### config.mk
export PLATFORM = asap7
export DESIGN_NAME = axi_write_arbiter
export DESIGN_NICKNAME = d
export VERILOG_FILES = /design/src/rtl/axi_pkg.sv /design/src/rtl/rr_pick2.sv /design/src/rtl/axi_write_arbiter.sv
export SDC_FILE = /design/constraint.sdc
export NUM_CORES = 1
export LEC_CHECK = 0
export BUFFER_PORTS_ARGS = -buffer_cell BUFx4_ASAP7_75t_R
export CORE_MARGIN = 2
export CORE_UTILIZATION = 25
export CORNER = BC
export DETAILED_ROUTE_END_ITERATION = 12
export SYNTH_ARGS = -nofsm -noshare
export SYNTH_HDL_FRONTEND = slang
export SYNTH_SLANG_ARGS = --single-unit
export TNS_END_PERCENT = 1
### constraint.sdc
# times in ps, capacitances in fF
create_clock -name ACLK -period 350 [get_ports ACLK]
set_clock_uncertainty 20 [all_clocks]
set_input_delay 0 -clock ACLK [delete_from_list [all_inputs] [get_ports ACLK]]
set_output_delay 0 -clock ACLK [all_outputs]
set_load 5 [all_outputs]
### src/rtl/axi_pkg.sv
// axi_pkg: shared AXI response codes, ID width and arbiter state encoding
package axi_pkg;
  localparam logic [1:0] OKAY   = 2'b00;
  localparam logic [1:0] EXOKAY = 2'b01;
  localparam logic [1:0] SLVERR = 2'b10;
  localparam logic [1:0] DECERR = 2'b11;
  localparam int ID_W = 4;
  typedef enum logic [1:0] {IDLE, ISSUE, WAIT, RESP} wr_state_t;
endpackage

### src/rtl/rr_pick2.sv
// rr_pick2: two-way round-robin grant; prio breaks the tie when both are valid
module rr_pick2 (
  input  logic [1:0] valid_i,
  input  logic       prio_i,
  output logic       grant_o
);
  assign grant_o = &valid_i ? prio_i : valid_i[1];
endmodule

### src/rtl/axi_write_arbiter.sv
// axi_write_arbiter: round-robin scheduler of two single-burst write clients onto one AXI3 write path
module axi_write_arbiter
  import axi_pkg::*;
#(
  parameter int TIMEOUT = 64
) (
  input  logic            ACLK,
  input  logic            ARESET,
  input  logic            req0_valid,
  input  logic            req1_valid,
  input  logic [31:0]     req0_addr,
  input  logic [31:0]     req1_addr,
  input  logic [31:0]     req0_data,
  input  logic [31:0]     req1_data,
  input  logic [3:0]      req0_len,
  input  logic [3:0]      req1_len,
  output logic            req0_ready,
  output logic            req1_ready,
  output logic            req0_done,
  output logic            req1_done,
  output logic [1:0]      req0_resp,
  output logic [1:0]      req1_resp,
  output logic            mem_write,
  output logic [31:0]     mem_addr,
  output logic [31:0]     mem_data,
  output logic [3:0]      mem_len,
  output logic [ID_W-1:0] mem_id,
  input  logic            mem_done,
  input  logic [1:0]      mem_resp,
  output logic            busy
);
  wr_state_t state_q, state_d;
  logic prio_q, prio_d, grant_q, grant_d, pick;
  logic write_q, write_d;
  logic [ID_W-2:0] tag_q, tag_d;
  logic [7:0] cnt_q, cnt_d;
  logic [1:0] bresp_q, bresp_d, ready_q, ready_d, done_q, done_d;
  logic [31:0] addr_q, addr_d, data_q, data_d;
  logic [3:0] len_q, len_d;
  logic [ID_W-1:0] id_q, id_d;
  rr_pick2 u_pick (
    .valid_i({req1_valid, req0_valid}),
    .prio_i (prio_q),
    .grant_o(pick)
  );
  // Every output is a register loaded on the edge that enters the state showing it.
  always_comb begin
    state_d = state_q;
    prio_d  = prio_q;
    grant_d = grant_q;
    tag_d   = tag_q;
    cnt_d   = cnt_q;
    bresp_d = bresp_q;
    addr_d  = addr_q;
    data_d  = data_q;
    len_d   = len_q;
    id_d    = id_q;
    ready_d = 2'b00;
    write_d = 1'b0;
    done_d  = 2'b00;
    unique case (state_q)
      IDLE: if (req0_valid || req1_valid) begin
        grant_d = pick;
        addr_d  = pick ? req1_addr : req0_addr;
        data_d  = pick ? req1_data : req0_data;
        len_d   = pick ? req1_len : req0_len;
        id_d    = {tag_q, pick};
        ready_d = pick ? 2'b10 : 2'b01;
        write_d = 1'b1;
        state_d = ISSUE;
      end
      ISSUE: begin
        tag_d   = tag_q + 1'b1;
        cnt_d   = 8'd0;
        state_d = WAIT;
      end
      WAIT: if (mem_done || cnt_q == 8'(TIMEOUT - 1)) begin
        bresp_d = mem_done ? mem_resp : SLVERR;
        done_d  = grant_q ? 2'b10 : 2'b01;
        state_d = RESP;
      end else begin
        cnt_d = cnt_q + 8'd1;
      end
      RESP: begin
        prio_d  = ~grant_q;
        state_d = IDLE;
      end
      default: state_d = IDLE;
    endcase
  end
  always_ff @(posedge ACLK or posedge ARESET) begin
    if (ARESET) begin
      state_q <= IDLE;
      prio_q  <= 1'b0;
      grant_q <= 1'b0;
      tag_q   <= '0;
      cnt_q   <= 8'd0;
      bresp_q <= OKAY;
      addr_q  <= 32'd0;
      data_q  <= 32'd0;
      len_q   <= 4'd0;
      id_q    <= '0;
      ready_q <= 2'b00;
      write_q <= 1'b0;
      done_q  <= 2'b00;
    end else begin
      state_q <= state_d;
      prio_q  <= prio_d;
      grant_q <= grant_d;
      tag_q   <= tag_d;
      cnt_q   <= cnt_d;
      bresp_q <= bresp_d;
      addr_q  <= addr_d;
      data_q  <= data_d;
      len_q   <= len_d;
      id_q    <= id_d;
      ready_q <= ready_d;
      write_q <= write_d;
      done_q  <= done_d;
    end
  end
  assign req0_ready = ready_q[0];
  assign req1_ready = ready_q[1];
  assign req0_done  = done_q[0];
  assign req1_done  = done_q[1];
  assign req0_resp  = done_q[0] ? bresp_q : OKAY;
  assign req1_resp  = done_q[1] ? bresp_q : OKAY;
  assign mem_write  = write_q;
  assign mem_addr   = addr_q;
  assign mem_data   = data_q;
  assign mem_len    = len_q;
  assign mem_id     = id_q;
  assign busy       = state_q != IDLE;
endmodule

==> impl_metrics.csv <==
group,metric,value,unit
clock_tree,clk_pin_slew,22,ps
setup_path,crit_chain,"AND2x4, OA211x2, BUFx6f, AO222x2, BUFx2, BUFx2, BUFx2",
global_route,grt_pass1_wl,3.091,mm
routing,avgViaCountPerCell,5.897,
status,status,"complete, but fails checks",
pwr,p_sw_frac,0.3736,
clock_tree,cts_buffer_depth,2,
sta,hold_slack,-37.88,ps
finish,fill_cells,1110,
clock_tree,clock_latency,51,ps
routing,detail_route.wl_per_cell,2.019,µm
job,maxCapViolCount,0,
logic_synthesis,synth_comb_area_leader,"compound AO/OA/AOI/OAI gates",
pwr,power_leakage,0.05712,µW
setup_path,rrSetupSlack,48,ps
logic_synthesis,synth_top_area_share,0.5651,
setup_path,critPathKind,"reg2reg",
pwr,switching_power,1024,µW
setup_path,reg2reg_from,"state_q[0]$_DFFE_PP0P_",
logic_synthesis,yosysTopAreaCell,"DFFASRHQNx1",
sta,layout_setup_ws,47.94,ps
finish,drive_above_1_share,0.6775,
setup_path,end_kind,"flip-flop",
logic_synthesis,synth.most_common_cell,"DFFASRHQNx1",
logic_synthesis,synth_commonest_cells,"DFFASRHQNx1 (93), INVx1 (92), AO222x2 (68), BUFx2 (14)",
sta,slew_violations,0,
logic_synthesis,synthFlopType,"DFFASRHQNx1",
pwr,p_clk_frac,0.083,
clock_tree,clock-sinks,93,
sta,hold_violations,81,
setup_path,cp_top_family,"compound AO/OA/AOI/OAI gates",
routing,first_iter_violations,168,
logic_synthesis,synth.distinct_cells,32,
sta,max_freq,3311,MHz
finish,final_cells,1134,
clock_tree,tritoncts,"done",
global_route,grt_usage,0.06329,
setup_path,max_stage_delay,62,ps
placement,portBuffers,224,
setup_path,cp_max_fo,39,
pwr,peakVddDrop,6638,µV
finish,num_antenna_cells,0,
pwr,p_seq_frac,0.267,
setup_path,worst_ep_arrival_time,330,ps
setup_path,r2r-end,"mem_data[0]$_DFFE_PP0P_",
pwr,internal-power,1716,µW
sta,worst_pin_slew,146.6,ps
hold_path,hp-class,"in2async",
floorplan,die_area,391.9,µm²
floorplan,io_pins,225,
logic_synthesis,syn_inst,358,
routing,drc,0,
logic_synthesis,synth_seq_area_share,0.5651,
global_route,first_global_vias,5535,
routing,dr.pass1.iters,4,
placement,gp_congestion,0.5465,
logic_synthesis,yosysWarnings,1,
logic_synthesis,ys_ff_latch,93,
clock_tree,htreeDepth,3,
logic_synthesis,async_reset_ff_frac,1.000,
sta,setup_viol,0,
logic_synthesis,synth_compound_gate_area_share,0.2372,
logic_synthesis,synth-xor-area-share,0.01028,
setup_path,start_kind,"flip-flop",
pwr,p_per_area,23340,nW/µm²
sta,final.setup.tns,0,ps
routing,ant_nets,0,
logic_synthesis,synth-simple-area-share,0.06988,
sta,slew-limit-headroom,0.5420,
finish,final_util,0.4854,
logic_synthesis,synth_fa_ha_area_frac,0,
global_route,grt_start_max_net_pins,42,
placement,dp.cells,767,
placement,pre_cts_ws,99.09,ps
setup_path,reg2reg_depth,7,
pwr,p_comb_frac,0.649,
clock_tree,numCtsBuffers,9,
floorplan,dieWidth,19.80,µm
floorplan,start_util,0.2580,
floorplan,num_rows,57,
sta,min_period_over_period,0.8630,
floorplan,die_y,19.80,µm
setup_path,required,378,ps
placement,dp.final_hpwl,1.552,mm
routing,drt_wl_total,2.290,mm
setup_path,cpMostUsedCell,"BUFx2",
logic_synthesis,synth_area_leaders,"DFFASRHQNx1 (57%), AO222x2 (19%), INVx1 (6.5%), BUFx6f (2.1%), BUFx2 (1.6%)",
floorplan,core,241.8,µm²
logic_synthesis,avgSynthCellArea,0.1743,µm²
logic_synthesis,mappedNetlistArea,62.39,µm²
global_route,gr-total-overflow,0,
finish,area_growth,88.15,%
clock_tree,cts_root_buffer,"BUFx4",
setup_path,cpMaxStageDelayCell,"OA211x2",
sta,layout_min_cycle_time,302.1,ps
status,failed_checks,"negative hold slack",
routing,wl_m4,302,µm
setup_path,cp_num_buf_inv,4,
finish,fin_nets,1158,
routing,wl_m2,735,µm
sta,rsz0062_at_grt,"no",
routing,wl_m3,1.044,mm
routing,vias,6687,
[cells by family (layout without fill, tap and decap cells)]
family | Yosys count | in the layout
other | 1 | 93
AOI/OAI and AO/OA | 92 | 92
buffers and inverters | 122 | 692
and+or+nand+nor | 46 | 46
xor gates and xnor gates | 4 | 4
DFF | 93 | 93
[routing by layer]
| metal | track usage | vias to the layer above | part of all wire |
|---|---|---|---|
| M1 | - | 2517 | - |
| M2 | 0.1270 | 3584 | 0.32 |
| M3 | 0.1118 | 442 | 0.46 |
| M4 | 0.03755 | 144 | 0.13 |
| M5 | 0.03887 | 0 | 0.090 |
| M6 | 0 | 0 | 0 |
| M7 | 0 | - | 0 |
[flip-flops by register name, indices dropped and copies added (netlist names)]
signal	flops
done_q	2
bresp_q	2
mem_data	32
mem_id	4
tag_q	3
state_q	2
prio_q	1
mem_addr	32
cnt_q	8
ready_q	2
mem_len	4
mem_write	1
[stage by stage]
step,total power (µW),area [µm²]
after floorplan,1662,66.41
after global placement,2041,90.28
after detailed placement,2047,90.28
after CTS,2450,103.4
after global routing,2833,117.4
final,2740,117.4
[area by class of cell]
class                      count  area (µm²)  area share
timing repair buffer         582       49.24      0.4194
sequential                    93       35.25      0.3003
tie                           93       4.068     0.03465
multi-input combinational    142       19.80      0.1687
tap                          114       3.324     0.02832
inverter                      94       4.184     0.03565
clock buffer                   9      0.9185    0.007825
clock inverter                 7      0.5978    0.005093
[layout by cell type, fill, tap and decap left out, types with 2 or more instances in the layout]
cell type,instances
NAND2x1,9
INVx1,91
BUFx3,4
XOR2x2,4
NOR3x1,2
AO21x1,6
OR2x2,2
INVx4,3
AO32x1,2
AO222x2,68
OA211x2,5
OAI21x1,2
NOR2x1,6
BUFx6f,3
AND2x2,3
AOI211x1,2
INVx2,2
AND3x1,8
TIEHIx1,93
BUFx4,233
OA21x2,4
INVx5,2
AND4x1,4
BUFx2,351
DFFASRHQNx1,93
OR3x1,8
INVx3,3
[timing repair]
| action | 4_1_cts | 5_1_grt |
|---|---|---|
| setup buffers | 0 | 0 |
| gates resized for setup | 0 | 0 |
| endpoints found under the setup margin | 0 | 0 |
| endpoints found under the hold margin | 123 | 122 |
| hold buffers | 159 | 192 |
[power groups by stage]
stage          logic, µW  registers [µW]  clock network (µW)
3_5_place_dp        1300             744                   0
6_report            1780             733                 228
5_1_grt             1850             743                 244
2_1_floorplan        934             728                   0
3_3_place_gp        1300             743                   0
4_1_cts             1490             732                 232
[worst max path at each step]
stage	from	to	slack [ps]	depth (start not counted)
6_report	state_q[0]$_DFFE_PP0P_	mem_data[0]$_DFFE_PP0P_	48	7
4_1_cts	state_q[0]$_DFFE_PP0P_	mem_data[18]$_DFFE_PP0P_	83	5
5_1_grt	state_q[1]$_DFFE_PP0P_	mem_data[0]$_DFFE_PP0P_	40	7
3_5_place_dp	state_q[0]$_DFFE_PP0P_	mem_data[18]$_DFFE_PP0P_	99	4
3_3_place_gp	state_q[0]$_DFFE_PP0P_	mem_data[18]$_DFFE_PP0P_	100	4
2_1_floorplan	state_q[1]$_DFFE_PP0P_	mem_data[25]$_DFFE_PP0P_	145	5
Power figures use the tool's default switching activity.
